## src/rtl/keypad_pkg.sv

```systemverilog
// Shared types and helpers for the 4x4 matrix keypad scanner.
// Key codes are {row, col}, so the accepted code equals 4*row + col.
package keypad_pkg;

   localparam int unsigned NUM_ROWS = 4;
   localparam int unsigned NUM_COLS = 4;
   localparam int unsigned ROW_W    = $clog2(NUM_ROWS);
   localparam int unsigned COL_W    = $clog2(NUM_COLS);

   typedef enum logic [1:0] {SCAN, DEBOUNCE, HELD, RELEASE} kp_state_t;

   typedef logic [3:0] key_code_t;

   typedef struct packed {
      logic [ROW_W-1:0] row;
      logic [COL_W-1:0] col;
   } kp_cand_t;

   // Row pattern seen when only the given row is pulled low
   function automatic logic [NUM_ROWS-1:0] row_pattern(input logic [ROW_W-1:0] row);
      return ~(NUM_ROWS'(1) << row);
   endfunction

   function automatic logic single_low(input logic [NUM_ROWS-1:0] rows);
      return $countones(~rows) == 1;
   endfunction

   function automatic logic [ROW_W-1:0] low_row_index(input logic [NUM_ROWS-1:0] rows);
      logic [ROW_W-1:0] idx;
      idx = '0;
      for (int i = 0; i < int'(NUM_ROWS); i++) begin
         if (!rows[i]) idx = ROW_W'(i);
      end
      return idx;
   endfunction

endpackage

```

## src/rtl/sync_2ff.sv

```systemverilog
// Two-flop synchronizer for asynchronous level inputs.
module sync_2ff #(
   parameter int unsigned      WIDTH     = 1,
   parameter logic [WIDTH-1:0] RESET_VAL = '0
) (
   input  logic             clk,
   input  logic             reset,
   input  logic [WIDTH-1:0] d,
   output logic [WIDTH-1:0] q
);

   logic [WIDTH-1:0] meta;

   always_ff @(posedge clk) begin
      if (reset) begin
         meta <= RESET_VAL;
         q    <= RESET_VAL;
      end else begin
         meta <= d;
         q    <= meta;
      end
   end

endmodule

```

## src/rtl/keypad_scanner.sv

```systemverilog
// Scans a 4x4 active-low keypad one column at a time and reports a debounced key.
// A key is reported once per press; no second key is accepted until all rows are released.
module keypad_scanner
   import keypad_pkg::*;
#(
   parameter int unsigned SCAN_DIV        = 50000,
   parameter int unsigned DEBOUNCE_CYCLES = 1000000
) (
   input  logic                clk,
   input  logic                reset,
   input  logic [NUM_ROWS-1:0] row_n,
   output logic [NUM_COLS-1:0] col_n,
   output key_code_t           key,
   output logic                ready,
   output logic                key_strobe
);

   localparam int unsigned SLOT_W = (SCAN_DIV > 1) ? $clog2(SCAN_DIV) : 1;
   localparam int unsigned DEB_W  = (DEBOUNCE_CYCLES > 1) ? $clog2(DEBOUNCE_CYCLES) : 1;
   localparam logic [SLOT_W-1:0] SLOT_LAST = SLOT_W'(SCAN_DIV - 1);
   localparam logic [DEB_W-1:0]  DEB_LAST  = DEB_W'(DEBOUNCE_CYCLES - 1);

   kp_state_t           state, state_nxt;
   logic [NUM_ROWS-1:0] rs;
   logic [SLOT_W-1:0]   slot_cnt, slot_nxt;
   logic [DEB_W-1:0]    deb_cnt, deb_nxt;
   logic [COL_W-1:0]    col_idx, col_nxt;
   kp_cand_t            cand, cand_nxt;
   key_code_t           key_nxt;
   logic                ready_nxt;
   logic                strobe_nxt;

   logic slot_done;
   logic deb_done;
   logic one_low;
   logic cand_match;
   logic all_up;

   sync_2ff #(
      .WIDTH     (NUM_ROWS),
      .RESET_VAL ('1)
   ) u_row_sync (
      .clk   (clk),
      .reset (reset),
      .d     (row_n),
      .q     (rs)
   );

   assign slot_done  = (slot_cnt == SLOT_LAST);
   assign deb_done   = (deb_cnt == DEB_LAST);
   assign one_low    = single_low(rs);
   assign cand_match = (rs == row_pattern(cand.row));
   assign all_up     = (rs == '1);

   // State register
   always_ff @(posedge clk) begin
      if (reset) state <= SCAN;
      else       state <= state_nxt;
   end

   // Next-state logic
   always_comb begin
      state_nxt = state;
      case (state)
         SCAN: begin
            if (slot_done && one_low) state_nxt = DEBOUNCE;
         end
         DEBOUNCE: begin
            if (!cand_match)   state_nxt = SCAN;
            else if (deb_done) state_nxt = HELD;
         end
         HELD: begin
            if (!cand_match) state_nxt = RELEASE;
         end
         RELEASE: begin
            if (all_up && deb_done) state_nxt = SCAN;
         end
         default: state_nxt = SCAN;
      endcase
   end

   // Counter, candidate and output next values; the column only moves in SCAN or on abort/release
   always_comb begin
      slot_nxt   = slot_cnt;
      deb_nxt    = deb_cnt;
      col_nxt    = col_idx;
      cand_nxt   = cand;
      key_nxt    = key;
      ready_nxt  = ready;
      strobe_nxt = 1'b0;
      case (state)
         SCAN: begin
            if (slot_done) begin
               slot_nxt = '0;
               if (one_low) begin
                  cand_nxt.row = low_row_index(rs);
                  cand_nxt.col = col_idx;
                  deb_nxt      = '0;
               end else begin
                  col_nxt = col_idx + COL_W'(1);
               end
            end else begin
               slot_nxt = slot_cnt + SLOT_W'(1);
            end
         end
         DEBOUNCE: begin
            if (!cand_match) begin
               deb_nxt  = '0;
               slot_nxt = '0;
               col_nxt  = col_idx + COL_W'(1);
            end else if (deb_done) begin
               deb_nxt    = '0;
               key_nxt    = key_code_t'(cand);
               ready_nxt  = 1'b1;
               strobe_nxt = 1'b1;
            end else begin
               deb_nxt = deb_cnt + DEB_W'(1);
            end
         end
         HELD: begin
            ready_nxt = 1'b1;
            if (!cand_match) deb_nxt = '0;
         end
         RELEASE: begin
            if (!all_up) begin
               deb_nxt = '0;
            end else if (deb_done) begin
               deb_nxt   = '0;
               ready_nxt = 1'b0;
               slot_nxt  = '0;
               col_nxt   = col_idx + COL_W'(1);
            end else begin
               deb_nxt = deb_cnt + DEB_W'(1);
            end
         end
         default: begin
            slot_nxt = '0;
            deb_nxt  = '0;
         end
      endcase
   end

   // Datapath and output registers
   always_ff @(posedge clk) begin
      if (reset) begin
         slot_cnt   <= '0;
         deb_cnt    <= '0;
         col_idx    <= '0;
         cand       <= '0;
         key        <= '0;
         ready      <= 1'b0;
         key_strobe <= 1'b0;
         col_n      <= 4'b1110;
      end else begin
         slot_cnt   <= slot_nxt;
         deb_cnt    <= deb_nxt;
         col_idx    <= col_nxt;
         cand       <= cand_nxt;
         key        <= key_nxt;
         ready      <= ready_nxt;
         key_strobe <= strobe_nxt;
         col_n      <= ~(NUM_COLS'(1) << col_nxt);
      end
   end

endmodule
```

## config.mk

```make
export PLATFORM = ihp-sg13g2
export DESIGN_NAME = keypad_scanner
export DESIGN_NICKNAME = d
export VERILOG_FILES = /design/src/rtl/keypad_pkg.sv /design/src/rtl/sync_2ff.sv /design/src/rtl/keypad_scanner.sv
export SDC_FILE = /design/constraint.sdc
export NUM_CORES = 1
export LEC_CHECK = 0
export BUFFER_PORTS_ARGS = -buffer_cell sg13g2_buf_4
export CORE_UTILIZATION = 45
export DETAILED_ROUTE_END_ITERATION = 10
export PLACE_DENSITY = 0.66
export SYNTH_ARGS = -nofsm -noshare
export SYNTH_HDL_FRONTEND = slang
export SYNTH_SLANG_ARGS = --single-unit
```

## constraint.sdc

```tcl
create_clock -name clk -period 1.5 [get_ports clk]
set_input_delay 0.075 -clock clk [delete_from_list [all_inputs] [get_ports clk]]
set_output_delay 0.075 -clock clk [all_outputs]
set_load 0.01 [all_outputs]
```

## ihp-sg13g2_excerpts/config.mk

```make
# Excerpt of ihp-sg13g2/config.mk
# The design's config.mk overrides what is set with ?=.
export DONT_USE_CELLS += \
sg13g2_lgcp_1 \
sg13g2_sighold \
sg13g2_slgcp_1 \
sg13g2_dfrbp_2
export IO_PLACER_V ?= Metal2
export IO_PLACER_H ?= Metal3
export MIN_ROUTING_LAYER    ?= Metal2
export MAX_ROUTING_LAYER    ?= Metal5
```

## ihp-sg13g2_excerpts/tech.lef

```lef
# Excerpt of ihp-sg13g2/lef/sg13g2_tech.lef
LAYER Metal1
  TYPE ROUTING ;
  DIRECTION HORIZONTAL ;
  PITCH 0.42 ;
  WIDTH 0.16 ;
END Metal1
LAYER Metal2
  TYPE ROUTING ;
  DIRECTION VERTICAL ;
  PITCH 0.48 ;
  WIDTH 0.20 ;
END Metal2
LAYER Metal3
  TYPE ROUTING ;
  DIRECTION HORIZONTAL ;
  PITCH 0.42 ;
  WIDTH 0.20 ;
END Metal3
LAYER Metal4
  TYPE ROUTING ;
  DIRECTION VERTICAL ;
  PITCH 0.48 ;
  WIDTH 0.20 ;
END Metal4
LAYER Metal5
  TYPE ROUTING ;
  DIRECTION HORIZONTAL ;
  PITCH 0.42 ;
  WIDTH 0.20 ;
END Metal5
# Excerpt of ihp-sg13g2/lef/sg13g2_stdcell.lef
SITE CoreSite
  CLASS CORE ;
  SIZE 0.48 BY 3.78 ;
END CoreSite
```

## ihp-sg13g2_excerpts/setRC.tcl

```tcl
# Excerpt of ihp-sg13g2/setRC.tcl
# kohm/um and pF/um, for estimates until the routed wires are extracted.
set_layer_rc -layer Metal2 -resistance 2.53519E-03 -capacitance 1.69121E-04
set_layer_rc -layer Metal3 -resistance 1.54329E-03 -capacitance 1.82832E-04
set_layer_rc -layer Metal4 -resistance 6.31424E-04 -capacitance 1.66454E-04
set_layer_rc -layer Metal5 -resistance 6.84051E-04 -capacitance 8.57431E-05
set_wire_rc -signal -resistance 2.07259E-03 -capacitance 1.73072E-04
set_wire_rc -clock -resistance 2.48603E-03 -capacitance 1.44812E-04
```

## ihp-sg13g2_excerpts/cells.lib

```liberty
/* Excerpt of the cell library that the flow read, with its values unchanged. It holds, for a
   selection of cell families, the type with the most instances after synthesis (run 1). Some cells
   of the worst setup path after synthesis (run 1) are included. Some of that path's arcs have their
   delay table, in full. Everything else is left out. */
/* ihp-sg13g2/lib/sg13g2_stdcell_typ_1p20V_25C.lib */
library (sg13g2_stdcell_typ_1p20V_25C) {
  delay_model : table_lookup;
  capacitive_load_unit (1,pf);
  leakage_power_unit : "1pW";
  time_unit : "1ns";
  voltage_unit : "1V";
  nom_temperature : 25;
  nom_voltage : 1.2;
  operating_conditions (sg13g2_stdcell_typ_1p20V_25C) {
    process : 1;
    temperature : 25;
    voltage : 1.2;
  }
  lu_table_template (TIMING_DELAY_7x7ds1) {
    variable_1 : input_net_transition;
    variable_2 : total_output_net_capacitance;
  }
  cell (sg13g2_dfrbpq_1) {
    area : 48.9888;
    cell_leakage_power : 510.516;
    pin (Q) {
      direction : "output";
      function : "IQ";
      timing () {
        related_pin : "CLK";
        timing_sense : non_unate;
        timing_type : rising_edge;
        cell_rise (TIMING_DELAY_7x7ds1) {
          index_1 ("0.0186, 0.0966, 0.174, 0.3294, 0.6408, 1.263, 2.5074");
          index_2 ("0.001, 0.0234, 0.039, 0.0648, 0.108, 0.18, 0.3");
          values ( \
            "0.156312, 0.221556, 0.264872, 0.336742, 0.456284, 0.655461, 0.98727", \
            "0.193883, 0.259702, 0.303134, 0.374646, 0.494267, 0.693571, 1.02603", \
            "0.219552, 0.28525, 0.328671, 0.400172, 0.519756, 0.718981, 1.05283", \
            "0.258003, 0.323679, 0.367198, 0.438686, 0.558207, 0.75734, 1.0894", \
            "0.313349, 0.378983, 0.422406, 0.494019, 0.613563, 0.812697, 1.14462", \
            "0.389671, 0.455303, 0.498808, 0.570266, 0.689911, 0.889149, 1.22102", \
            "0.492522, 0.55849, 0.601935, 0.673454, 0.793027, 0.992345, 1.32417" \
          );
        }
      }
    }
    pin (CLK) {
      direction : "input";
      capacitance : 0.00276968;
      rise_capacitance : 0.00296935;
      fall_capacitance : 0.00253673;
    }
    pin (D) {
      direction : "input";
      capacitance : 0.00141962;
      rise_capacitance : 0.00140953;
      fall_capacitance : 0.00142972;
    }
    pin (RESET_B) {
      direction : "input";
      capacitance : 0.00508666;
      rise_capacitance : 0.00509659;
      fall_capacitance : 0.00507838;
    }
    ff (IQ,IQN) {
      clear : "RESET_B'";
      clocked_on : "CLK";
      next_state : "D";
    }
  }
  cell (sg13g2_nand2_1) {
    area : 7.2576;
    cell_leakage_power : 81.2456;
    pin (Y) {
      direction : "output";
      function : "!(A*B)";
    }
    pin (A) {
      direction : "input";
      capacitance : 0.00288593;
      rise_capacitance : 0.00292764;
      fall_capacitance : 0.00284422;
    }
    pin (B) {
      direction : "input";
      capacitance : 0.00297812;
      rise_capacitance : 0.00309603;
      fall_capacitance : 0.0028602;
    }
  }
  cell (sg13g2_nand2_2) {
    area : 10.8864;
    pin (Y) {
      direction : "output";
      function : "!(A*B)";
      timing () {
        related_pin : "B";
        timing_sense : negative_unate;
        timing_type : combinational;
        cell_rise (TIMING_DELAY_7x7ds1) {
          index_1 ("0.0186, 0.0966, 0.174, 0.3294, 0.6408, 1.263, 2.5074");
          index_2 ("0.001, 0.0468, 0.078, 0.1296, 0.216, 0.36, 0.6");
          values ( \
            "0.0246127, 0.0903247, 0.133784, 0.205462, 0.325464, 0.525477, 0.858124", \
            "0.0487727, 0.133504, 0.17829, 0.250165, 0.370137, 0.570481, 0.902809", \
            "0.0611994, 0.168046, 0.21761, 0.292105, 0.412426, 0.612261, 0.945095", \
            "0.0776601, 0.22231, 0.28416, 0.370306, 0.49817, 0.700453, 1.03333", \
            "0.0970966, 0.301209, 0.384331, 0.496352, 0.649772, 0.871069, 1.21215", \
            "0.117837, 0.402762, 0.52099, 0.672913, 0.87744, 1.15228, 1.53852", \
            "0.135257, 0.528177, 0.697817, 0.918504, 1.20165, 1.57283, 2.06489" \
          );
        }
      }
    }
    pin (A) {
      direction : "input";
      capacitance : 0.00559162;
      rise_capacitance : 0.00568422;
      fall_capacitance : 0.00549903;
    }
    pin (B) {
      direction : "input";
      capacitance : 0.00571313;
      rise_capacitance : 0.00595231;
      fall_capacitance : 0.00547395;
    }
  }
  cell (sg13g2_nor2_1) {
    area : 7.2576;
    cell_leakage_power : 82.9235;
    pin (Y) {
      direction : "output";
      function : "!(A+B)";
      timing () {
        related_pin : "B";
        timing_sense : negative_unate;
        timing_type : combinational;
        cell_rise (TIMING_DELAY_7x7ds1) {
          index_1 ("0.0186, 0.0966, 0.174, 0.3294, 0.6408, 1.263, 2.5074");
          index_2 ("0.001, 0.0234, 0.039, 0.0648, 0.108, 0.18, 0.3");
          values ( \
            "0.0354437, 0.167884, 0.257977, 0.406183, 0.654438, 1.06774, 1.75696", \
            "0.0583183, 0.203188, 0.293381, 0.442158, 0.690831, 1.10461, 1.79402", \
            "0.0706742, 0.236449, 0.327929, 0.476635, 0.725244, 1.14, 1.82824", \
            "0.0875366, 0.294866, 0.395804, 0.54924, 0.798443, 1.21217, 1.90141", \
            "0.110238, 0.382659, 0.507416, 0.682432, 0.944948, 1.36212, 2.05097", \
            "0.139966, 0.503209, 0.664244, 0.885028, 1.19355, 1.64636, 2.34522", \
            "0.178398, 0.659607, 0.878351, 1.16965, 1.5666, 2.11326, 2.89652" \
          );
        }
      }
    }
    pin (A) {
      direction : "input";
      capacitance : 0.00304068;
      rise_capacitance : 0.00301218;
      fall_capacitance : 0.00306918;
    }
    pin (B) {
      direction : "input";
      capacitance : 0.00291906;
      rise_capacitance : 0.00299277;
      fall_capacitance : 0.00284534;
    }
  }
}
```

**Word-level counts from Yosys, hierarchy flattened**

Cells that the tools add are included.

- Output and inout port bits: 10
- Register bits after elaboration: 62

- Add/sub/neg operators: 6
- Shift operators: 2
- Mux-type cells: 33
- Bitwise logic cells: 5
- Reduce and logical (&&, ||, !) cells: 12
- Equal/unequal tests: 19

Operators by type and width:

| operator | count |
|---|---|
| two-way mux 20 bit | 6 |
| one-hot mux 20 bit (4 select lines) | 1 |
| two-way mux 16 bit | 4 |
| one-hot mux 16 bit (3 select lines) | 1 |
| two-way mux 2 bit | 12 |
| adder 20 x 1 -> 20 bit (second input constant) | 1 |
| == test 20 bit (second input constant) | 1 |
| inequality test 2 bit (second input constant) | 10 |
| adder 16 x 1 -> 16 bit (second input constant) | 1 |
| == test 16 bit (second input constant) | 1 |
| inverter 4 bit | 3 |
| AND reduction 3 bit | 3 |
| one-hot mux 2 bit (4 select lines) | 1 |
| AND reduction 4 bit | 2 |
| left shift 1 x 2 -> 4 bit (first input constant) | 2 |
| two-way mux 1 bit | 6 |
| one-hot mux 2 bit (3 select lines) | 1 |
| nonzero test 3 bit | 2 |
| AND reduction 5 bit | 1 |
| adder 1 x 1 -> 2 bit | 2 |
| == test 2 bit (second input constant) | 2 |
| == test 4 bit | 1 |
| == test 4 bit (second input constant) | 1 |
| adder 2 x 2 -> 3 bit | 1 |
| 9 further kinds | 11 |

**Depth between registers and ports, before layout**

Gate-level depths: netlist (run 1).

- Word-level depth: 9
- Mapped depth: 11
- Mapped depth without buffers: 7

**Hierarchy**

Synthesis (run 1) repeated with hierarchy kept, for this count alone.

- Cell total of the unflattened synthesis: 354
- Area, all modules: 5,867.6 um2

By module, submodules not included:

| module | area an instance (um2) | cells an instance | times used | sequential area each (um2) |
|---|---|---|---|---|
| keypad_scanner | 5,395.8 | 337 | 1 | 2,645.4 |
| sync_2ff | 471.7 | 17 | 1 | 391.9 |

**Worst setup path before layout (run 1)**

Ideal clock, no wire load.

- Path kind: reg2reg
- Start: register deb_cnt[0]
- End: register col_idx[1]
- Cell stages (with the launch flop): 8
- Slack: -43 ps
- Path buffers: 0
- Data arrival time: 1,421 ps
- Setup time: 122 ps
- Path through: dfrbpq_1 -> nand4_1 -> nor2_2 -> nand4_1 -> nand2_2 -> nand3_1 -> nor2_1 -> mux2_1

- Longest elaborated chain between the ends: 4

Ends and longest elaborated chain:

| item | line | RTL |
|---|---|---|
| start, declared | keypad_scanner.sv:26 | `logic [DEB_W-1:0] deb_cnt, deb_nxt;` |
| start signal, assigned | keypad_scanner.sv:156 | `deb_cnt <= deb_nxt;` |
| == test 20 bit | keypad_scanner.sv:50 | `assign deb_done = (deb_cnt == DEB_LAST);` |
| two-way mux 2 bit | keypad_scanner.sv:127 | `end else if (deb_done) begin` |
| two-way mux 2 bit | keypad_scanner.sv:125 | `if (!all_up) begin` |
| one-hot mux 2 bit (3 select lines) | keypad_scanner.sv:91 | `case (state)` |
| end signal, assigned | keypad_scanner.sv:157 | `col_idx <= col_nxt;` |
| end, declared | keypad_scanner.sv:27 | `logic [COL_W-1:0] col_idx, col_nxt;` |

Every way passes these cells.
A chain may end at the register's enable or synchronous reset.

**Worst setup path after layout (run 1)**

- Start: register u_row_sync.q[3]
- End: register deb_cnt[15]

- Longest elaborated chain between the ends: 6

Ends and longest elaborated chain:

| item | line | RTL |
|---|---|---|
| start, declared | sync_2ff.sv:9 | `output logic [WIDTH-1:0] q` |
| start signal, assigned | sync_2ff.sv:20 | `q <= meta;` |
| inverter 4 bit | keypad_pkg.sv:25 | `return $countones(~rows) == 1;` |
| adder 1 x 1 -> 2 bit (not written as such) | keypad_pkg.sv:25 |  |
| adder 2 x 2 -> 3 bit (not written as such) | keypad_pkg.sv:25 |  |
| == test 3 x 1 -> 1 bit | keypad_pkg.sv:25 |  |
| inequality test 2 bit (no source line) | - |  |
| AND reduction 3 bit (no source line) | - |  |

Several ways; a longest one is shown, not always the timed one.

**The excerpt's cells in the synthesized netlist (run 1)**

Instances and area:

| cell type | count | area of all instances (um2) |
|---|---|---|
| dfrbpq_1 | 62 | 3,037.3 |
| nor2_1 | 36 | 261.3 |
| nand2_1 | 27 | 196.0 |
| nand2_2 | 1 | 10.9 |
| other types (27) | 242 | 2,467.5 |
| all cells | 368 | 5,973.0 |

**Worst setup path after synthesis (run 1), arc by arc**

Ideal clock, no wire load.

- Path kind: reg2reg
- Clock arrival at the launching flip-flop: 0.0000 ns

Arcs:

| cell type | timing arc | transitions | slew at the input (ns) | fanout | load capacitance (pF) | arc delay (ns) |
|---|---|---|---|---|---|---|
| dfrbpq_1 | CLK -> Q | rise -> rise | 0.0000 | 5 | 0.0170 | 0.1940 |
| nand4_1 | A -> Y | rise -> fall | 0.0787 | 6 | 0.0238 | 0.2650 |
| nor2_2 | A -> Y | fall -> rise | 0.2885 | 5 | 0.0153 | 0.1510 |
| nand4_1 | A -> Y | rise -> fall | 0.1117 | 4 | 0.0144 | 0.1998 |
| nand2_2 | B -> Y | fall -> rise | 0.2072 | 10 | 0.0310 | 0.1400 |
| nand3_1 | C -> Y | rise -> fall | 0.1091 | 6 | 0.0190 | 0.2001 |
| nor2_1 | B -> Y | fall -> rise | 0.1791 | 1 | 0.0051 | 0.1018 |
| mux2_1 | S -> X | rise -> fall | 0.0873 | 1 | 0.0014 | 0.1693 |

- Data arrival time: 1.4210 ns
- Required time: 1.3782 ns
- Slack: -0.0429 ns

==> reports/results.ini, run 1 <==
[global_route]
global_route.usage.total_pct = 6.58
grt_pass1_vias = 2946
antenna_found_initial = 0
global_route_wire_length_before_repair_microns = 16900
grt_start_max_net_pins = 17
global_route.overflow_total = 0

[synth]
synth_warnings = 1
post_synth_instance_area_sq_um = 5970
synth.cells.most_frequent = sg13g2_dfrbpq_1, sg13g2_nor2_1, sg13g2_nand2_1, sg13g2_nand3_1, sg13g2_a21oi_1
synthesis.instances = 368
yosys.area.top_type = sg13g2_dfrbpq_1
syn_area_per_cell_sq_um = 16.2
yosys.area.top_type_share_pct = 50.9
seq_area_frac_synth_pct = 50.9
number_of_synthesized_register_bits = 62
yosysUniqueCellTypes = 31
postSynth.topFlopCell = sg13g2_dfrbpq_1
post_synth_main_area_contributors = sg13g2_dfrbpq_1, sg13g2_nor2_1, sg13g2_xnor2_1
synth.most_common_cell = sg13g2_dfrbpq_1

[finish]
synthToLayoutAreaGrowth_pct = 32.7
final_nets = 532
final_cell_area_sq_um = 7930
layout.filler_cells = 729
finish.utilization_pct = 60.9
sequential_cell_area_in_the_final_layout_sq_um = 3060
layout-drive-gt1-share_pct = 18.4
multi_input_area_sq_um = 2860
num_antenna_cells = 0

[timing]
skew_ns = 0.00629
hold_violations = 0
post-route-period-util_pct = 96.1
slew_headroom_pct = 88.2
post-route-min-period_ns = 1.44
timing.fmax_mhz = 693
final_max_slew_viol_count = 0
worst-slew-pin-transition_ns = 0.295
rsz0062_at_grt = true
drv_fanout = 1
setup_viol = 0

[power]
leakagePower_nw = 349
report.power.total_mw = 3.74
power_frac_seq_pct = 59.6
power_density_nw_per_um2 = 472
power_frac_clock_pct = 37.3
internal_power_mw = 3.18
p_switching_mw = 0.565
switching_share_pct = 15.1
irDropWorstVdd_uv = 8820
pwr-share-comb_pct = 3.0

[place]
io_buffer_count = 15
post_dp_cell_area_sq_um = 6920
globalplace.congestion = 0.436
detailedPlacementHpwl_microns = 7300

[floorplan]
initial_utilization_pct = 45.9
die_width_microns = 150
pin_count = 16
die_area_sq_um = 22600
well_tap_count = 0
chipHeight_microns = 150
row_count = 30
fp.coreArea_sq_um = 13000

[routing]
post-route-drc-count = 0
metal2_length_microns = 5850
total_number_of_vias = 2909
first_pass_iters = 4
wl_metal3_microns = 4140
routed_wire_length_per_instance_microns = 19.1
wl_metal4_microns = 313
drtAntennaViolNets = 0
drt_iter0_markers = 165
postRouteWirelength_microns = 10300
vias_per_cell = 5.40

[setup_path]
r2r_setup_slk_ns = 0.06
r2r-start = u_row_sync.q[3]$_SDFF_PP1_
critPathLaunch = u_row_sync.q[3]$_SDFF_PP1_
critical_path_arrival_ns = 1.64
critical_path_required_ns = 1.70
reg2reg_depth = 11
critical_path.max_fanout = 8
critical_path_class = flip-flop to flip-flop
worstReg2RegEnd = deb_cnt[15]$_SDFFE_PP0P_
startpoint_type = flip-flop
worst_setup_path_endpoint = deb_cnt[15]$_SDFFE_PP0P_
crit_path_end_kind = flip-flop

[worst_hold_path]
hold_class = input port to flip-flop

[run]
drv_cap = 0

[cts]
cts_htree_levels = 4
cts_tree = done
cts-buffers-inserted = 17
cts.sinks = 62
maximum_count_of_clock_buffers_along_a_single_path = 2
clkLatencyLatePin_ns = 0.33
clk_pin_slew_worst_setup_hold_paths_ns = 0.03
clockRootBuffer = sg13g2_buf_4

[outcome]
status = complete, but fails checks
violations = fanout limit

[power groups by stage]
stage	Clock, mW	Sequential (mW)	Combinational (mW)
global route	1.51	2.23	0.128
finish	1.40	2.23	0.113
CTS	1.43	2.23	0.0976
global placement	0	2.25	0.0883
detailed placement	0	2.25	0.0886
floorplan	0	2.25	0.0591
[stage by stage]
stage          hold WS [ns]  setup TNS (ns)  worst slack (ns)  cells
2_1_floorplan         0.180         -0.0368           -0.0289    429
3_3_place_gp          0.231        -0.00158          -0.00140    477
3_5_place_dp          0.231        -0.00226          -0.00226    477
4_1_cts               0.270               0           0.00436    515
5_1_grt               0.273          -0.812           -0.0504    539
6_report              0.278               0            0.0579    539
[state kept, by name, summed over array words and instances, names as in the netlist]
name	flops
cand	4
u_row_sync.meta	4
key_strobe	1
state	2
deb_cnt	20
key	4
ready	1
u_row_sync.q	4
slot_cnt	16
col_idx	2
col_n	4
[how the worst min path moves through the flow]
stage                         from                       endpoint  slack, ns  cells past startpoint
after detailed placement     reset            key[3]$_SDFFE_PP0P_       0.23                      2
after floorplan           row_n[0]  u_row_sync.meta[0]$_SDFF_PP1_       0.18                      1
after global routing         reset            key[3]$_SDFFE_PP0P_       0.27                      3
after CTS                    reset            key[3]$_SDFFE_PP0P_       0.27                      3
final                        reset            key[3]$_SDFFE_PP0P_       0.28                      3
after global placement       reset            key[3]$_SDFFE_PP0P_       0.23                      2
[kinds of logic (layout without fill, tap and decap cells)]
group / Yosys count / count (layout) / share of synthesized area (%)
AND/OR/NAND/NOR: 189 / 189 / 28.8
flip-flops: 62 / 62 / 50.9
AO/OA/AOI/OAI: 47 / 47 / 7.99
buffers and inverters: 37 / 147 / 4.01
XOR/XNOR: 25 / 25 / 6.08
multiplexers: 7 / 7 / 2.13
other: 1 / 62 / 0.122
[critical path, cell delays in order, from the launching register on]
cell	delay, ns
sg13g2_dfrbpq_2	0.22
sg13g2_nand3_1	0.12
sg13g2_nor4_2	0.10
sg13g2_a221oi_1	0.08
sg13g2_buf_2	0.14
sg13g2_buf_1	0.08
sg13g2_nand2_1	0.05
sg13g2_and4_2	0.22
sg13g2_buf_1	0.09
sg13g2_buf_1	0.07
sg13g2_a21oi_2	0.03
sg13g2_o21ai_1	0.10
[per-layer routing]
metal   GRT usage [%]  share of wire (%)  vias to the layer above
Metal1              -                  -                     1575
Metal2           16.9                 57                     1281
Metal3           10.1                 40                       53
Metal4         0.0818                3.0                        0
Metal5              0                  0                        -
[final cells by class]
cell class / instances / share of cell area (%)
repair buffers: 96 / 12.1
multi-input cells: 268 / 36.1
clock buffers: 30 / 6.13
inverters: 19 / 1.33
flip-flops and latches: 62 / 38.6
clock inverters: 2 / 0.137
tie cells: 62 / 5.68
[repair_timing]
action	4_1_cts	5_1_grt
pin swaps	2	32
hold buffers	5	0
resized for setup	2	54
endpoints found under the setup margin	4	47
setup buffers	1	24
endpoints found under the hold margin	7	0
[cell usage in the layout (no fill, tap or decap), drive strengths merged, types with 13 or more instances in the layout]
master and n:
nor3 18, o21ai 14, tiehi 62, nand4 13, inv 21, buf 121
dfrbpq 62, a21oi 20, or2 14, xnor2 15, nand2 28, nand3 23
nor2 37
Power figures use the tool's default switching activity.
==> run 2: changes to the inputs <==
ABC_AREA = 1   (was unset)
RECOVER_POWER = 100   (was unset)
==> run 2 against run 1 <==
The run still ends with fanout limit unresolved. Critical path depth up 2. Flip-flop and latch count unchanged. Combinational power down 18%. Final area down 5.1%. First-iteration DRC count up 28%. Core utilization down 0.13 points. Cell count up 1.9%. Non-clock buffer count down 19.
==> reports/results.ini, run 2 <==
[outcome]
status = complete, but fails checks
violations = fanout limit

[finish]
reg_top3 = deb_cnt: 20 flops, slot_cnt: 16 flops
sequential_cell_area_in_the_final_layout_sq_um = 3050  ; -0.18%
most_used_cells_in_the_layout_excluding_fill_and_tap_cells = sg13g2_tiehi, sg13g2_dfrbpq_1, sg13g2_buf_1, sg13g2_nor2_1, sg13g2_inv_1
largest_reg_flops = 20  ; unchanged
registers.top_by_ff_count = deb_cnt
final_cell_area_sq_um = 7520  ; -5.1%
synthToLayoutAreaGrowth_pct = 30.7
num_antenna_cells = 0  ; unchanged
layout-drive-gt1-share_pct = 17.1  ; -1.2 points
final_nets = 555  ; +4.3%
multi_input_area_sq_um = 2550  ; -11%
layout.filler_cells = 669  ; -8.2%
final_common_cell = sg13g2_tiehi

[synth]
yosys.area.top_type = sg13g2_dfrbpq_1
synth.cells.most_frequent = sg13g2_dfrbpq_1, sg13g2_nor2_1, sg13g2_nand2_1, sg13g2_inv_1, sg13g2_a21oi_1
synth_warnings = 1  ; unchanged
yosys.area.top_type_share_pct = 52.8  ; +1.9 points
seq_area_frac_synth_pct = 52.8  ; +1.9 points
yosysUniqueCellTypes = 25  ; -19%
synth.most_common_cell = sg13g2_dfrbpq_1
number_of_synthesized_register_bits = 62  ; unchanged
post_synth_instance_area_sq_um = 5750  ; -3.7%
synthesis.instances = 397  ; +7.9%
post_synth_main_area_contributors = sg13g2_dfrbpq_1, sg13g2_nor2_1, sg13g2_nand2_1
syn_area_per_cell_sq_um = 14.5  ; -11%
postSynth.topFlopCell = sg13g2_dfrbpq_1

[routing]
post-route-drc-count = 0  ; unchanged
first_pass_iters = 5  ; +1
total_number_of_vias = 2967  ; +2.0%
vias_per_cell = 5.40  ; +0.14%
postRouteWirelength_microns = 10000  ; -2.8%
routed_wire_length_per_instance_microns = 18.2  ; -4.6%
drt_iter0_markers = 211  ; +28%
drtAntennaViolNets = 0  ; unchanged

[floorplan]
chipHeight_microns = 148  ; -1.4%
row_count = 29  ; -3.3%
fp.coreArea_sq_um = 12400  ; -5.0%
initial_utilization_pct = 46.5  ; +0.62 points
die_width_microns = 148  ; -1.4%
pin_count = 16  ; unchanged
die_area_sq_um = 21900  ; -2.8%
well_tap_count = 0  ; unchanged

[cts]
clkLatencyLatePin_ns = 0.33  ; about the same
cts_tree = done
cts-buffers-inserted = 17  ; unchanged
maximum_count_of_clock_buffers_along_a_single_path = 2  ; unchanged
cts.sinks = 62  ; unchanged
clk_pin_slew_worst_setup_hold_paths_ns = 0.03  ; about the same
clockRootBuffer = sg13g2_buf_4
cts_htree_levels = 4  ; unchanged

[setup_path]
critical_path_class = flip-flop to flip-flop
crit_path_end_kind = flip-flop
critical_path_arrival_ns = 1.63  ; about the same
startpoint_type = flip-flop
critical_path_required_ns = 1.70  ; about the same
critical_path.max_fanout = 8  ; unchanged

[power]
leakagePower_nw = 337  ; -3.5%
switching_share_pct = 14.8  ; -0.34 points
pwr-share-comb_pct = 2.6  ; -0.4 points
power_density_nw_per_um2 = 478  ; +1.3%
p_switching_mw = 0.531  ; -6.1%
irDropWorstVdd_uv = 7140  ; -19%
power_frac_clock_pct = 35.4  ; -1.9 points
power_frac_seq_pct = 62.0  ; +2.4 points
internal_power_mw = 3.07  ; -3.6%

[run]
drv_cap = 0  ; unchanged

[timing]
worst-slew-pin-transition_ns = 0.244  ; -0.0514 ns
timing.fmax_mhz = 700  ; +0.92%
setup_viol = 0  ; unchanged
post-route-period-util_pct = 95.3  ; -0.87 points
drv_fanout = 1  ; unchanged
skew_ns = 0.00323  ; -0.00306 ns
hold_violations = 0  ; unchanged
rsz0062_at_grt = true
fin_setup_tns_ns = 0  ; unchanged
final_max_slew_viol_count = 0  ; unchanged
post-route-min-period_ns = 1.43  ; -0.0131 ns
slew_headroom_pct = 90.3  ; +2.1 points

[worst_hold_path]
hold_class = flip-flop to flip-flop

[global_route]
global_route.overflow_total = 0  ; unchanged
grt_pass1_vias = 2933  ; -0.44%
antenna_found_initial = 0  ; unchanged
global_route_wire_length_before_repair_microns = 16500  ; -2.5%
global_route.usage.total_pct = 6.60  ; +0.023 points
grt_start_max_net_pins = 17  ; unchanged

[place]
globalplace.congestion = 0.465  ; +6.7%
detailedPlacementHpwl_microns = 7340  ; +0.54%
io_buffer_count = 15  ; unchanged
post_dp_cell_area_sq_um = 6700  ; -3.1%

run 2: metrics by stage:
step / power (mW) / setup slack (ns) / hold WS [ns] / instances / util (%)
finish: 3.60 / 0.0710 / 0.264 / 549 / 60.8
global route: 3.71 / -0.0429 / 0.268 / 549 / 60.8
CTS: 3.61 / 0.00647 / 0.260 / 537 / 58.3
detailed placement: 2.32 / 0.0103 / 0.236 / 511 / 54.2
global placement: 2.32 / 0.0382 / 0.234 / 511 / 54.2
floorplan: 2.30 / 0.202 / 0.135 / 458 / -
run 2: cell families after synthesis:
group | synth area share [%]
other cells | 0.126
simple gates | 31.9
buf+inv | 5.83
compound gates | 9.37
flops | 52.8
run 2: worst paths after layout:
check	to	from	slack, ns	cells after the start
worst max-delay path	slot_cnt[7]$_SDFFE_PP0P_	u_row_sync.q[3]$_SDFF_PP1_	0.07	13
worst min-delay path	u_row_sync.q[0]$_SDFF_PP1_	u_row_sync.meta[0]$_SDFF_PP1_	0.26	1
worst max register to register	slot_cnt[7]$_SDFFE_PP0P_	u_row_sync.q[3]$_SDFF_PP1_	0.07	13
worst min register to register	u_row_sync.q[0]$_SDFF_PP1_	u_row_sync.meta[0]$_SDFF_PP1_	0.26	1
run 2: critical path: stages (launching register included):
cell and delay, ns:
sg13g2_dfrbpq_2 0.20, sg13g2_nand2_2 0.07, sg13g2_o21ai_1 0.11, sg13g2_nand3_1 0.16, sg13g2_nor2_2 0.10, sg13g2_nand2_2 0.08, sg13g2_nand2_2 0.05, sg13g2_nor2_2 0.05
sg13g2_buf_8 0.09, sg13g2_inv_4 0.05, sg13g2_nor2_1 0.06, sg13g2_nor2_2 0.12, sg13g2_inv_4 0.07, sg13g2_nor3_1 0.10
run 2: final cells by class:
type | instances | area share, %
Sequential cell | 62 | 40.6
Multi-Input combinational cell | 276 | 33.9
Timing Repair Buffer | 77 | 10.0
Tie cell | 62 | 5.98
Clock buffer | 17 | 5.21
Inverter | 53 | 4.13
Clock inverter | 2 | 0.145
run 2: power by group through the flow:
stage | sequential [mW] | clock, mW | combinational [mW]
after floorplan | 2.25 | 0 | 0.0529
after global placement | 2.25 | 0 | 0.0747
after detailed placement | 2.25 | 0 | 0.0751
after CTS | 2.23 | 1.30 | 0.0832
after global routing | 2.23 | 1.38 | 0.105
final | 2.23 | 1.27 | 0.0930
run 2: repair_timing:
item | 4_1_cts | 5_1_grt
hold buffers | 5 | 0
hold endpoints to repair | 9 | 0
setup endpoints to repair | 4 | 42
setup buffers | 2 | 12
resized for setup | 1 | 55
pin swaps | 1 | 20
run 2: routing by layer:
metal   wire [microns]  vias to the layer above  part of all wire (%)  GRT usage, %
Metal1               -                     1589                     -             -
Metal2            5680                     1294                    57          17.3
Metal3            3970                       84                    40          9.74
Metal4             370                        0                   3.7         0.252
Metal5               0                        -                     0             0
==> run 3: changes to the inputs <==
PLACE_DENSITY = unset   (was 0.66)
clock period = 1.4 ns   (was 1.5 ns; I/O delays follow)
==> run 3 against run 2 <==
The flow finishes with violations (fanout limit, setup timing). Die area did not move. Clock power rose by 7%. First-iteration DRC count rose by 9.5%. Count of clock-buffer cells in the layout did not move. Final area rose by 6.3%. Largest power group unchanged.
==> reports/results.ini, run 3 (same netlist as run 2, synthesis figures left out) <==
[outcome]
status = complete, but fails checks
violations = fanout limit, setup timing

[finish]
synthToLayoutAreaGrowth_pct = 39.0
num_antenna_cells = 0  ; unchanged
largest_reg_flops = 20  ; unchanged
final_nets = 594  ; +7.0%
final_common_cell = sg13g2_buf_1
most_used_cells_in_the_layout_excluding_fill_and_tap_cells = sg13g2_buf_1, sg13g2_tiehi, sg13g2_dfrbpq_1, sg13g2_nor2_1, sg13g2_inv_1
layout-drive-gt1-share_pct = 20.2  ; +3.1 points
reg_top3 = deb_cnt: 20 flops, slot_cnt: 16 flops
registers.top_by_ff_count = deb_cnt

[routing]
vias_per_cell = 5.30  ; -1.8%
first_pass_iters = 4  ; -1
postRouteWirelength_microns = 11000  ; +9.8%
routed_wire_length_per_instance_microns = 18.7  ; +2.5%
post-route-drc-count = 0  ; unchanged
drtAntennaViolNets = 0  ; unchanged
drt_iter0_markers = 231  ; +9.5%
total_number_of_vias = 3119  ; +5.1%

[cts]
clockRootBuffer = sg13g2_buf_4
clk_pin_slew_worst_setup_hold_paths_ns = 0.03  ; about the same
cts_tree = done
cts.sinks = 62  ; unchanged
clkLatencyLatePin_ns = 0.33  ; about the same
cts-buffers-inserted = 17  ; unchanged
cts_htree_levels = 4  ; unchanged
maximum_count_of_clock_buffers_along_a_single_path = 2  ; unchanged

[place]
place_ws_ns = -0.0801  ; -0.0903 ns
detailedPlacementHpwl_microns = 7770  ; +5.9%
globalplace.congestion = 0.473  ; +1.9%
io_buffer_count = 15  ; unchanged

[setup_path]
critical_path_arrival_ns = 1.64  ; about the same
timing.critical_path.cells = nand2_1, nor2_2, nand3_1, nor3_2, nand3_1, buf_1, nor3_2, nand3_1, nand2_1, nor2b_2
crit_path_end_kind = flip-flop
critical_path.max_fanout = 5  ; -3
startpoint_type = flip-flop
critical_path_class = flip-flop to flip-flop
reg2reg_depth = 10  ; -3
critical-path-max-stage-delay_ns = 0.19  ; about the same
critical-path-top-cell-by-count = sg13g2_nand3_1
critical_path_required_ns = 1.61  ; -0.09 ns
slowest_stage = sg13g2_dfrbpq_1

[global_route]
global_route.overflow_total = 0  ; unchanged
antenna_found_initial = 0  ; unchanged
grt_pass1_vias = 2969  ; +1.2%
grt_start_max_net_pins = 17  ; unchanged
global_route.usage.total_pct = 6.97  ; +0.37 points
global_route_wire_length_before_repair_microns = 17400  ; +5.5%

[timing]
worst-slew-pin-transition_ns = 0.250  ; +0.00603 ns
post-route-min-period_ns = 1.43  ; -0.00238 ns
slew_headroom_pct = 90.0  ; -0.24 points
skew_ns = 0.00693  ; +0.00370 ns
setup_viol = 11  ; +11
hold_violations = 0  ; unchanged
drv_fanout = 1  ; unchanged
post-route-period-util_pct = 102  ; +6.6 points
final_max_slew_viol_count = 0  ; unchanged
postLayoutSetupSlackWorst_ns = -0.0266  ; -0.0976 ns
rsz0062_at_grt = true
timing.fmax_mhz = 701  ; +0.17%

[floorplan]
row_count = 29  ; unchanged
die_width_microns = 148  ; unchanged
pin_count = 16  ; unchanged
chipHeight_microns = 148  ; unchanged
die_area_sq_um = 21900  ; unchanged
initial_utilization_pct = 46.5  ; unchanged
well_tap_count = 0  ; unchanged
fp.coreArea_sq_um = 12400  ; unchanged

[worst_hold_path]
hold_class = flip-flop to flip-flop
holdPathStages = 1  ; unchanged

[power]
report.power.total_mw = 3.86  ; +7.2%
irDropWorstVdd_uv = 5970  ; -16%
leakagePower_nw = 315  ; -6.6%
power_density_nw_per_um2 = 482  ; +0.83%

[run]
drv_cap = 0  ; unchanged

run 3: cell types whose count changed in the layout (fill, tap and decap cells not counted), moves of 2 or more:
cell / change
sg13g2_a21oi_2: +3
sg13g2_nor2b_2: +3
sg13g2_buf_2: +2
sg13g2_dlygate4sd2_1: -2
sg13g2_inv_1: -3
sg13g2_nor3_2: +7
sg13g2_buf_1: +33
sg13g2_buf_8: +4
sg13g2_a21oi_1: -3
sg13g2_nor3_1: -7
sg13g2_inv_2: +3
sg13g2_nor2b_1: -3
run 3: layout make-up:
cell class	count	area (sq um)
clock buffer	17	392
clock inverter	2	10.9
fill	639	4370
inverter	53	316
multi-input combinational	276	2640
sequential	62	3050
tie	62	450
timing repair buffer	116	1140
run 3: final timing paths:
kind	startpoint	end	slack, ns
worst max register to register	slot_cnt[1]$_SDFFE_PP0P_	slot_cnt[14]$_SDFFE_PP0P_	-0.03
worst min register to register	u_row_sync.meta[3]$_SDFF_PP1_	u_row_sync.q[3]$_SDFF_PP1_	0.26
worst min-delay path	u_row_sync.meta[3]$_SDFF_PP1_	u_row_sync.q[3]$_SDFF_PP1_	0.26
worst max-delay path	slot_cnt[1]$_SDFFE_PP0P_	slot_cnt[14]$_SDFFE_PP0P_	-0.03
run 3: critical path: cells and delay by family (launching register included):
family                 cells  cell delay (ns)
and+or+nand+nor            9             1.02
buffers and inverters      1             0.10
DFF                        1             0.19
run 3: through the flow:
step	cells	util, %	instance area, sq um	setup TNS [ns]	hold slack [ns]
detailed placement	532	55.6	6870	-0.962	0.234
global placement	532	55.6	6870	0	0.229
finish	588	64.7	8000	-0.142	0.264
CTS	558	60.0	7420	-0.0255	0.257
floorplan	458	-	6200	0	0.130
global route	588	64.7	8000	-4.42	0.244
run 3: report_power, final:
group | switching [mW] | internal [mW]
sequential | 0.00553 | 2.38
combinational | 0.0660 | 0.0407
clock | 0.496 | 0.863
total | 0.568 | 3.29
run 3: layer usage:
metal / part of all wire [%] / vias to the layer above / wire length [microns] / track usage (%)
Metal5: 0 / - / 0 / 0
Metal4: 7.4 / 0 / 811 / 0.252
Metal3: 38 / 130 / 4130 / 9.94
Metal2: 55 / 1317 / 6050 / 18.8
Metal1: - / 1672 / - / -
run 3: timing repair:
action / in CTS / in global routing
resized for setup: 14 / 73
setup buffers: 2 / 30
hold buffers: 5 / 0
setup endpoints to repair: 30 / 47
pin swaps: 5 / 29
hold endpoints to repair: 8 / 0
